[config.mk]
export PLATFORM = asap7
export DESIGN_NAME = out_port_arb
export DESIGN_NICKNAME = d
export VERILOG_FILES = /design/src/rtl/out_port_arb_pkg.sv /design/src/rtl/out_port_arb_rr_arb5.sv /design/src/rtl/out_port_arb.sv
export SDC_FILE = /design/constraint.sdc
export NUM_CORES = 1
export LEC_CHECK = 0
export ABC_AREA = 0
export BUFFER_PORTS_ARGS = -buffer_cell BUFx2_ASAP7_75t_R
export CAP_MARGIN = 10
export CORE_UTILIZATION = 57
export CORNER = TC
export CTS_CLUSTER_SIZE = 24
export DETAILED_ROUTE_END_ITERATION = 7
export PLACE_DENSITY = 0.94
export SLEW_MARGIN = 40
export SYNTH_ARGS = -nofsm -noshare
export SYNTH_HDL_FRONTEND = slang
export SYNTH_HIERARCHICAL = 1
export SYNTH_MINIMUM_KEEP_SIZE = 0
export SYNTH_SLANG_ARGS = --single-unit
[constraint.sdc]
# times in ps, capacitances in fF
create_clock -name clk -period 830 [get_ports clk]
set_input_delay 124.5 -clock clk [delete_from_list [all_inputs] [get_ports clk]]
set_output_delay 124.5 -clock clk [all_outputs]
set_load 10 [all_outputs]
[src/rtl/out_port_arb_pkg.sv]
// Shared node definitions: port directions, port count and small grant helpers
// used by the output-port arbiter and its round-robin picker.
package out_port_arb_pkg;

  localparam int NUM_PORTS = 5;

  localparam logic [2:0] DIR_N = 3'd0;
  localparam logic [2:0] DIR_W = 3'd1;
  localparam logic [2:0] DIR_S = 3'd2;
  localparam logic [2:0] DIR_E = 3'd3;
  localparam logic [2:0] DIR_B = 3'd4;

  function automatic logic [2:0] onehot_to_idx(input logic [NUM_PORTS-1:0] vec);
    logic [2:0] idx;
    idx = DIR_N;
    for (int k = 0; k < NUM_PORTS; k++) begin
      if (vec[k]) idx = 3'(k);
    end
    return idx;
  endfunction

  // Pointer moves just past the winner so it gets the lowest priority next time.
  function automatic logic [2:0] next_rr(input logic [2:0] idx);
    return (idx == DIR_B) ? DIR_N : idx + 3'd1;
  endfunction

endpackage

[src/rtl/out_port_arb_rr_arb5.sv]
// Five-way rotating-priority picker: first requester found searching upward
// from ptr (modulo 5) wins; en low forces an all-zero grant.
module rr_arb5
  import out_port_arb_pkg::*;
(
  input  logic [NUM_PORTS-1:0] req,
  input  logic [2:0]           ptr,
  input  logic                 en,
  output logic [NUM_PORTS-1:0] gnt
);

  logic       found;
  logic [2:0] idx;

  always_comb begin
    gnt   = '0;
    found = 1'b0;
    idx   = DIR_N;
    for (int k = 0; k < NUM_PORTS; k++) begin
      idx = 3'((int'(ptr) + k) % NUM_PORTS);
      if (en && !found && req[idx]) begin
        gnt[idx] = 1'b1;
        found    = 1'b1;
      end
    end
  end

endmodule

[src/rtl/out_port_arb.sv]
// Output port: round-robin arbitration of five input buffers into a small
// output FIFO draining to the link. Define OUT_PORT_ARB_FLIT_CNT_EN for flit_cnt.
module out_port_arb
  import out_port_arb_pkg::*;
#(
  parameter int PYLD_W = 23,
  parameter int DEPTH  = 2
) (
  input  logic                          clk,
  input  logic                          rst,
  input  logic [NUM_PORTS-1:0]          arb_req,
  input  logic [NUM_PORTS*PYLD_W-1:0]   payload_in,
  input  logic                          pg_en,
  output logic [NUM_PORTS-1:0]          arb_gnt,
  output logic                          obuf_rdy,
  output logic                          link_vld,
  input  logic                          link_rdy,
  output logic [PYLD_W-1:0]             link_pyld
`ifdef OUT_PORT_ARB_FLIT_CNT_EN
  ,output logic [15:0]                  flit_cnt
`endif
);

  localparam int PTR_W = $clog2(DEPTH);
  localparam int CNT_W = $clog2(DEPTH + 1);
  localparam logic [PTR_W-1:0] LAST_SLOT = PTR_W'(DEPTH - 1);

  logic [PTR_W-1:0]  head;
  logic [PTR_W-1:0]  tail;
  logic [CNT_W-1:0]  count;
  logic [2:0]        rr_ptr;
  logic [PYLD_W-1:0] mem [DEPTH];
  logic              push;
  logic              pop;
  logic [2:0]        gnt_idx;

  rr_arb5 u_rr_arb5 (
    .req (arb_req),
    .ptr (rr_ptr),
    .en  (~pg_en),
    .gnt (arb_gnt)
  );

  // Readiness looks only at the current count, so a full FIFO never bypasses a pop.
  assign obuf_rdy  = (count < CNT_W'(DEPTH)) & ~pg_en;
  assign push      = (|arb_gnt) & obuf_rdy;
  assign link_vld  = (count != '0);
  assign pop       = link_vld & link_rdy;
  assign gnt_idx   = onehot_to_idx(arb_gnt);
  assign link_pyld = mem[head];

  always_ff @(posedge clk) begin
    if (rst) begin
      head   <= '0;
      tail   <= '0;
      count  <= '0;
      rr_ptr <= DIR_N;
    end else begin
      if (push) begin
        tail   <= (tail == LAST_SLOT) ? '0 : tail + 1'b1;
        rr_ptr <= next_rr(gnt_idx);
      end
      if (pop) begin
        head <= (head == LAST_SLOT) ? '0 : head + 1'b1;
      end
      case ({push, pop})
        2'b10:   count <= count + 1'b1;
        2'b01:   count <= count - 1'b1;
        default: count <= count;
      endcase
    end
  end

  // Storage is deliberately left out of reset; only the pointers matter.
  always_ff @(posedge clk) begin
    if (push && !rst) begin
      mem[tail] <= payload_in[int'(gnt_idx)*PYLD_W +: PYLD_W];
    end
  end

`ifdef OUT_PORT_ARB_FLIT_CNT_EN
  always_ff @(posedge clk) begin
    if (rst) begin
      flit_cnt <= '0;
    end else if (pop && flit_cnt != 16'hFFFF) begin
      flit_cnt <= flit_cnt + 16'd1;
    end
  end
`endif

endmodule

==> metrics, run 1 <==
status complete, no violations; Post-CTS Setup Inserts 0; crit start category register; TritonCTS Sinks 54; Hold Crit Depth 1; Min-Delay Path Class register to register; ys async rst share 0; CP max FO 19; nets@finish around 760; CTS tree built; Core Area 102.5 sq um; Clk Tree Root Cell BUFx2; Layout Skew 6.284 ps; mapped cell area 60.64 sq um; R2R setup slack between 100 and 150 ps; Worst Setup Slack, final 117.6 ps; Residual DRC 0; Pleak 61.01 nW; area delta synth->final 18.71%; Final ANT Viol Nets 0; post-DR vias/cell 7.565; Routed WL per cell approximately 2.1 microns; worst-case hold path end point mem[1][18]; first-pass GRT wire length 2378 microns; Hold Crit Start mem[1][18]; antenna cells 0; dpl hpwl roughly 1200 microns; routed wire length 1521 microns; Simple-Gate Fraction of Synth Area 0.2693; # setup viols final 0; die span in x 12.31 microns; vias 5409; type of the worst setup path register to output port; drt pass-1 iters 4; Cells after Synth 512; clock period minus worst slack between 700 and 800 ps; largest family of logic cells by synthesized area compound AO/OA/AOI/OAI gates; RePlAce Congestion 0.6442; post-synthesis net count 636; CTS Buffer Depth 2; critical path capture point type output port; Hold Slack 52.74 ps; clk slew on worst S/H paths 49 ps; GRT Util Overall 0.1191; Max Cap Viol 0; warnings from Yosys 33; worst-margin pin slew 153.6 ps; htree depth 2; initial core utilization 0.5916; post-synthesis xor/xnor area fraction 0.01322; Core Util, Final 0.7023; CTS buffer count 5; Worst-Skew Late Latency around 60 ps; Top FF cell, synth DFFHQNx1; Die Y 12.31 microns; largest net degree at the start of global routing 33; r2r startpoint rr_ptr[2]; Critical Path AT 588 ps; Adder-Cell Fraction of Synth Area 0.002164; num rows 37; DRT iter0 DRCs 203; register area share after synthesis 0.2597; post-synthesis compound-gate area fraction 0.3614; PortBufs 153; grt ovf 0; IO Pins 154; Fin Setup TNS 0 ps; total power 650.6 uW; Final Cycle Share 0.8583; Worst EP required ~710 ps; Avg Inst Size Synth 0.1184 sq um; Fillers 523; R2R depth 15; number of library cell types mapped by synthesis 37; RSZ-0062 raised after global routing false; CTS-repair resized insts 0; DIE AREA approximately 150 sq um; power density over the cells approximately 9000 nW/um^2; ratio of cells with drive above 1 in the final layout 0.5148; worst r2r dst mem[0][3]; CTS Hold Bufs 0; synthesis-stage register bit count 54; final hold vios 0; Final Max Tran Viols 0; Fmax about 1.4 GHz; pre-CTS setup slack 168.0 ps; Worst VDD drop approximately 4.2 mV; number of global-route vias before repair 5223; normalized max-slew margin 0.5200
[metal layers]
metal	wire length, microns	share of wire	vias up	GRT usage
M1	-	-	2083	-
M2	481	0.32	2718	0.2549
M3	701	0.46	479	0.2365
M4	198	0.13	129	0.03412
M5	140	0.092	0	0.05768
M6	0	0	0	0
M7	0	0	-	0
[stage by stage]
step                      std cells  area, sq um
final                           715        71.98
after global routing            715        71.98
after CTS                       715        71.98
after detailed placement        707        71.24
after global placement          705        70.80
after floorplan                 512        60.64
[critical path, stage by stage, from the launching register on]
cell and delay, ps:
DFFHQNx1 58, INVx1 49, INVx1 68, OR3x1 46, OA211x2 41, AO32x1 44
AND4x1 24, OA211x2 43, AO221x1 55, BUFx3 46, BUFx2 47
[layout by cell type (no fill, tap or decap), types with 6 or more instances in the layout]
master / n
OR3x1: 8
NAND2x1: 32
AO21x1: 23
OA211x2: 6
AO32x1: 6
DFFHQNx1: 53
BUFx3: 9
INVx1: 39
BUFx2: 159
OA22x2: 22
OA21x2: 49
AO221x1: 30
AO21x2: 30
OAI21x1: 6
AND2x2: 38
NOR2x1: 49
AND3x1: 40
[final cells by class]
| class | count | area (sq um) | share of cell area |
|---|---|---|---|
| inverters | 40 | 1.764 | 0.02451 |
| well taps | 74 | 2.158 | 0.02998 |
| clock buffers | 7 | 0.6415 | 0.008912 |
| repair buffers | 164 | 12.38 | 0.1720 |
| multi-input cells | 375 | 39.18 | 0.5443 |
| flip-flops and latches | 54 | 15.76 | 0.2190 |
| clock inverters | 1 | 0.1021 | 0.001418 |
[how the worst max path moves through the flow]
| stage | startpoint | to | slack, ps | depth (start not counted) |
|---|---|---|---|---|
| 3_3_place_gp | rr_ptr[2] | mem[1][2] | 187 | 15 |
| 6_report | rr_ptr[2] | arb_gnt[1] | 118 | 10 |
| 2_1_floorplan | arb_req[3] | mem[0][18] | 231 | 15 |
| 5_1_grt | rr_ptr[2] | arb_gnt[3] | 99 | 10 |
| 4_1_cts | rr_ptr[2] | arb_gnt[1] | 125 | 10 |
| 3_5_place_dp | rr_ptr[2] | mem[1][5] | 168 | 15 |
[state kept, by name (all words and copies together) (netlist names), named ones only]
register and flops:
count 2, tail 1, head 1, mem 46, rr_ptr 3
[synthesized netlist by cell type, types with 4 or more instances]
master,count,area share
AO221x1,30,0.072
BUFx2,27,0.032
BUFx6f,10,0.024
AO21x2,30,0.050
AND4x1,5,0.0084
NAND2x1,32,0.046
AO21x1,23,0.033
XNOR2x2,4,0.011
OA21x2,49,0.082
OA211x2,6,0.012
OA22x2,22,0.053
DFFHQNx1,54,0.26
AO32x1,6,0.012
AND3x1,40,0.058
NOR2x1,49,0.071
BUFx3,6,0.0087
OR3x1,8,0.012
OAI22x1,5,0.012
INVx1,39,0.028
AND2x2,38,0.055
OAI21x1,6,0.012
[power breakdown]
| group | total [mW] | leakage (nW) | switching, mW | internal [mW] |
|---|---|---|---|---|
| Clock | 0.0376 | 0.844 | 0.0243 | 0.0132 |
| Sequential | 0.174 | 12.4 | 0.0299 | 0.144 |
| Combinational | 0.439 | 47.8 | 0.238 | 0.201 |
[cells by family after synthesis]
kind of cell             after synthesis
AO/OA/AOI/OAI                        187
adder cells (fa/ha/maj)                1
AND/OR/NAND/NOR                      182
XOR/XNOR                               5
buffers and inverters                 83
flip-flops                            54
Note: power is estimated with default switching activity, not from simulation.
==> run 2: changes to the inputs <==
--- a/config.mk
+++ b/config.mk
@@ -10,6 +10,7 @@
 export CAP_MARGIN = 10
 export CORE_UTILIZATION = 57
 export CORNER = TC
+export CTS_BUF_LIST = BUFx16f_ASAP7_75t_R
 export CTS_CLUSTER_SIZE = 24
 export DETAILED_ROUTE_END_ITERATION = 7
 export PLACE_DENSITY = 0.94
==> metrics, run 2 (synthesized netlist as in run 1, its figures left out) <==
crit start category register; Final ANT Viol Nets 0; Die Y between 10 and 15 microns; Hold Crit Start mem[1][18]; Final Max Tran Viols 0; Post-CTS Setup Inserts 0; Fin Setup TNS 0 ps; CP max FO 19; Max Cap Viol 0; IO Pins 154; TritonCTS Sinks 54; Fillers a little over 500; # setup viols final 0; area delta synth->final 20.46%; Worst EP required 706 ps; commonest non-fill, non-tap cells in the layout BUFx2, DFFHQNx1, OA21x2, NOR2x1; Pleak 62.93 nW; Worst VDD drop a little over 5 mV; DIE AREA 151.6 sq um; ratio of cells with drive above 1 in the final layout 0.5133; crit path launch rr_ptr[2]; Fmax 1.454 GHz; Biggest register mem; M2 wire length ~500 microns; Final Cycle Share 0.8284; DRT iter0 DRCs roughly 230; WL M4 196 microns; Min-Delay Path Class register to register; CTS Hold Bufs 0; largest net degree at the start of global routing 33; CTS-repair resized insts 0; Worst-Skew Late Latency 41 ps; GRT Util Overall 0.1232; clk slew on worst S/H paths 13 ps; post-DR vias/cell 7.615; commonest non-fill, non-tap cell in the layout BUFx2; critical path capture point type output port; dpl hpwl 1205 microns; CTS Buffer Depth 2; vias 5445; PortBufs 153; antenna cells 0; Residual DRC 0; initial core utilization 0.5916; clock period minus worst slack around 690 ps; drt pass-1 iters 4; RSZ-0062 raised after global routing false; Crit path largest cell delay 68 ps; Hold Slack 53.41 ps; num rows 37; grt ovf 0; RePlAce Congestion 0.6442; normalized max-slew margin 0.5187; CP max stage cell INVx1; cells along the critical path INVx1 -> INVx1 -> OR3x1 -> OA211x2 -> AO32x1 -> AND4x1 -> OA211x2 -> AO221x1 -> BUFx3 -> BUFx2; Largest register FFs between 40 and 50; Clk Tree Root Cell BUFx16f; status complete, no violations; first-pass GRT wire length between 2000 and 2500 microns; type of the worst setup path register to output port; Core Area 102.5 sq um; CTS buffer count 5; Layout Skew 2.758 ps; final hold vios 0; number of global-route vias before repair roughly 5300; worst-margin pin slew 154.0 ps; power density over the cells ~9400 nW/um^2; routed wire length 1567 microns; r2r startpoint rr_ptr[2]; htree depth 2; Critical Path AT 563 ps; CTS tree built; R2R setup slack between 150 and 200 ps; M3 routed WL approximately 730 microns; Routed WL per cell about 2.2 microns; biggest regs mem (46), rr_ptr (3), count (2); nets@finish 764; die span in x 12.31 microns
-- run 2: final timing paths --
check             cells past startpoint         end
hold / removal                        1  mem[1][18]
hold reg to reg                       1  mem[1][18]
setup reg to reg                     15   mem[1][2]
setup / recovery                     10  arb_gnt[1]
-- run 2: per-layer routing --
| layer | global-route usage | up-vias | part of all wire |
|---|---|---|---|
| M1 | - | 2083 | - |
| M2 | 0.2579 | 2735 | 0.32 |
| M3 | 0.2485 | 500 | 0.46 |
| M4 | 0.03491 | 127 | 0.13 |
| M5 | 0.06178 | 0 | 0.094 |
| M6 | 0 | 0 | 0 |
| M7 | 0 | - | 0 |
-- run 2: cell type report --
class / instances / area [sq um] / area share
sequential: 54 / 15.76 / 0.2158
multi-input combinational: 375 / 39.18 / 0.5363
clock inverter: 3 / 0.2041 / 0.002794
tap: 74 / 2.158 / 0.02954
timing repair buffer: 164 / 12.38 / 0.1695
inverter: 40 / 1.764 / 0.02415
clock buffer: 5 / 1.604 / 0.02196
-- run 2: report_power, final --
part           total, mW  switching (mW)  internal [mW]
sequential         0.177          0.0303          0.146
combinational      0.440           0.240          0.201
clock             0.0721          0.0291         0.0430
total              0.689           0.299          0.390
-- run 2: per-stage QoR --
step	instance area, sq um	utilization	power, mW	setup slack [ps]	instances
after floorplan	60.64	-	0.5580	230.8	512
after global placement	70.80	0.6908	0.6041	186.8	705
after detailed placement	71.24	0.6950	0.6133	168.0	707
after CTS	73.05	0.7127	0.6866	151.5	715
after global routing	73.05	0.7127	0.7081	128.2	715
final	73.05	0.7127	0.6888	142.4	715
-- run 2: worst max-delay path: cells and delay by family (launching register included) --
kind / cells / cell delay [ps]
simple gates: 2 / 70
flops: 1 / 48
buf+inv: 4 / 212
compound gates: 4 / 183
==> run 3: changes to the inputs <==
--- a/config.mk
+++ b/config.mk
@@ -5,15 +5,15 @@
 export SDC_FILE = /design/constraint.sdc
 export NUM_CORES = 1
 export LEC_CHECK = 0
-export ABC_AREA = 0
+export ABC_AREA = 1
 export BUFFER_PORTS_ARGS = -buffer_cell BUFx2_ASAP7_75t_R
 export CAP_MARGIN = 10
-export CORE_UTILIZATION = 57
+export CORE_UTILIZATION = 50
 export CORNER = TC
 export CTS_BUF_LIST = BUFx16f_ASAP7_75t_R
 export CTS_CLUSTER_SIZE = 24
 export DETAILED_ROUTE_END_ITERATION = 7
-export PLACE_DENSITY = 0.94
+export PLACE_DENSITY = 0.86
 export SLEW_MARGIN = 40
 export SYNTH_ARGS = -nofsm -noshare
 export SYNTH_HDL_FRONTEND = slang
==> constraint.sdc (replaced) <==
# times in ps, capacitances in fF
create_clock -name clk -period 580 [get_ports clk]
set_input_delay 87 -clock clk [delete_from_list [all_inputs] [get_ports clk]]
set_output_delay 87 -clock clk [all_outputs]
set_load 10 [all_outputs]
==> metrics, run 3 <==
CTS buffer count 5; grt ovf 0; biggest regs mem (46), rr_ptr (3), count (2); fin cells 868; CP max stage cell DFFHQNx1; num rows 45; Fin Setup TNS 0 ps; most common cell in the netlist OAI21x1; largest cells by area after synthesis OAI21x1, DFFHQNx1, AOI21x1; ys async rst share 0; Hold Crit Depth 2; CTS tree built; drt pass-1 iters 3; Layout Skew 3.775 ps; power density over the cells 15540 nW/um^2; IO Pins 154; Routed WL per cell about 1.9 microns; nets@finish 901; Synth top cells by count OAI21x1, AOI21x1, NOR2x1, INVx1, DFFHQNx1; warnings from Yosys 33; antenna cells 0; DRT iter0 DRCs 83; Post-CTS Setup Inserts 0; # setup viols final 0; Crit path largest cell delay 52 ps; dpl hpwl 1331 microns; worst-margin pin slew 155.8 ps; critical path capture point type output port; register area share after synthesis 0.2105; mapped cell area 74.81 sq um; Worst EP required 493 ps; R2R setup slack 26 ps; number of global-route vias before repair between 5000 and 6000; CTS Buffer Depth 2; final hold vios 0; Die Y 14.23 microns; Core Area 148.3 sq um; routed wire length 1663 microns; status complete, no violations; commonest non-fill, non-tap cells in the layout OAI21x1, BUFx2, AOI21x1; type of the worst setup path register to output port; number of library cell types mapped by synthesis 33; vias 6065; Biggest register mem; GRT Util Overall 0.1033; ratio of cells with drive above 1 in the final layout 0.3085; RePlAce Congestion around 0.55; CTS Hold Bufs 0; Worst VDD drop 4.729 mV; Hold Slack 66.01 ps; Max Cap Viol 0; area share of the largest cell type after synthesis 0.2463; crit path launch rr_ptr[2]; CP max FO 9; normalized max-slew margin 0.5132; Hold Crit Start rst; first-pass GRT wire length 2690 microns; Sw Share 0.5567; commonest non-fill, non-tap cell in the layout OAI21x1; htree depth 2; Critical Path AT 470 ps; worst-case hold path end point count[1]; Comb power frac 0.744; R2R depth 21; Largest register FFs 46; crit start category register; total power 1.381 mW; cells along the critical path INVx2 -> BUFx6f -> INVx11 -> NAND2x2 -> OAI21x1 -> AO21x2 -> INVx4 -> AOI21x1 -> AOI21x1 -> BUFx3 -> NAND3x1 -> NAND3x1 -> BUFx3 -> BUFx2; Clk Tree Root Cell BUFx16f; worst r2r dst mem[0][8]; Avg Inst Size Synth 0.1171 sq um; Residual DRC 0; area delta synth->final 18.81%; die span in x around 14 microns; Clk pwr share 0.079; Top FF cell, synth DFFHQNx1; Fmax approximately 1.8 GHz; post-synthesis net count 763; Cells after Synth 639; Min-Delay Path Class input port to register; Pleak 76.51 nW; Psw 768.8 uW; Final ANT Viol Nets 0; Worst-Skew Late Latency between 40 and 50 ps; Final Cycle Share 0.9602; cell taking the most area after synthesis OAI21x1; TritonCTS Sinks 54; RSZ-0062 raised after global routing false; pre-CTS setup slack ~15 ps; post-DR vias/cell 6.987; placed cells 860; initial core utilization 0.5045; clock period minus worst slack 556.9 ps; largest net degree at the start of global routing 51; synthesis-stage register bit count 54; Final Max Tran Viols 0; clk slew on worst S/H paths 15 ps; Worst Setup Slack, final 23.10 ps; DIE AREA 202.5 sq um; P_int 612.1 uW; PortBufs 153; r2r startpoint rr_ptr[2]; sequential power share 0.177
## run 3: cell count changes in the layout (fill, tap and decap cells not counted), moves of 30 or more
cell / change
OAI21x1: +152
AND2x2: -35
AO221x1: -30
OA21x2: -44
AOI21x1: +69
AND3x1: -39
## run 3: cell type report
class | count | area (sq um)
clock buffer | 5 | 1.604
tap | 90 | 2.624
fill | 796 | 59.40
clock inverter | 3 | 0.3499
sequential | 54 | 15.78
multi-input combinational | 472 | 51.50
timing repair buffer | 176 | 13.75
inverter | 68 | 3.281
## run 3: cell families after synthesis
kind of cell | synth area share
buffers and inverters | 0.1011
and+or+nand+nor | 0.2473
xor gates and xnor gates | 0.008575
DFF | 0.2105
AOI/OAI and AO/OA | 0.4325
## run 3: per-stage QoR
step,instance area (sq um),utilization
after floorplan,74.81,-
after global placement,86.61,0.5841
final,88.88,0.5994
after global routing,88.88,0.5994
after CTS,88.87,0.5993
after detailed placement,86.91,0.5861
## run 3: repair_timing
item,4_1_cts,5_1_grt
hold endpoints to repair,0,0
setup endpoints to repair,0,48
resized for setup,0,1
## run 3: worst max-delay path by stage
stage	end	slack [ps]	cells after the start
final	arb_gnt[4]	23	14
after global routing	mem[0][8]	1	21
after CTS	arb_gnt[4]	8	14
after detailed placement	mem[0][7]	15	21
after global placement	mem[1][14]	21	19
after floorplan	mem[1][0]	10	18
## run 3: per-layer routing
metal | routed length, microns | vias to the layer above | track usage
M7 | 0 | - | 0
M6 | 0 | 0 | 0
M5 | 130 | 0 | 0.04727
M4 | 156 | 116 | 0.02307
M3 | 758 | 381 | 0.1947
M2 | 617 | 3161 | 0.2397
M1 | - | 2407 | -
## run 3: worst max-delay path, delay by kind of cell, from the launching register on
kind | cells | cell delay (ps)
AND/OR/NAND/NOR | 3 | 77
buffers and inverters | 7 | 189
AO/OA/AOI/OAI | 4 | 103
flip-flops | 1 | 52
## run 3: power by group through the flow
| stage | registers [mW] | clock network [mW] | logic (mW) |
|---|---|---|---|
| 6_report | 0.244 | 0.110 | 1.03 |
| 5_1_grt | 0.247 | 0.114 | 1.07 |
| 4_1_cts | 0.245 | 0.110 | 1.03 |
| 3_5_place_dp | 0.249 | 0 | 1.03 |
| 3_3_place_gp | 0.247 | 0 | 1.02 |
| 2_1_floorplan | 0.237 | 0 | 0.904 |
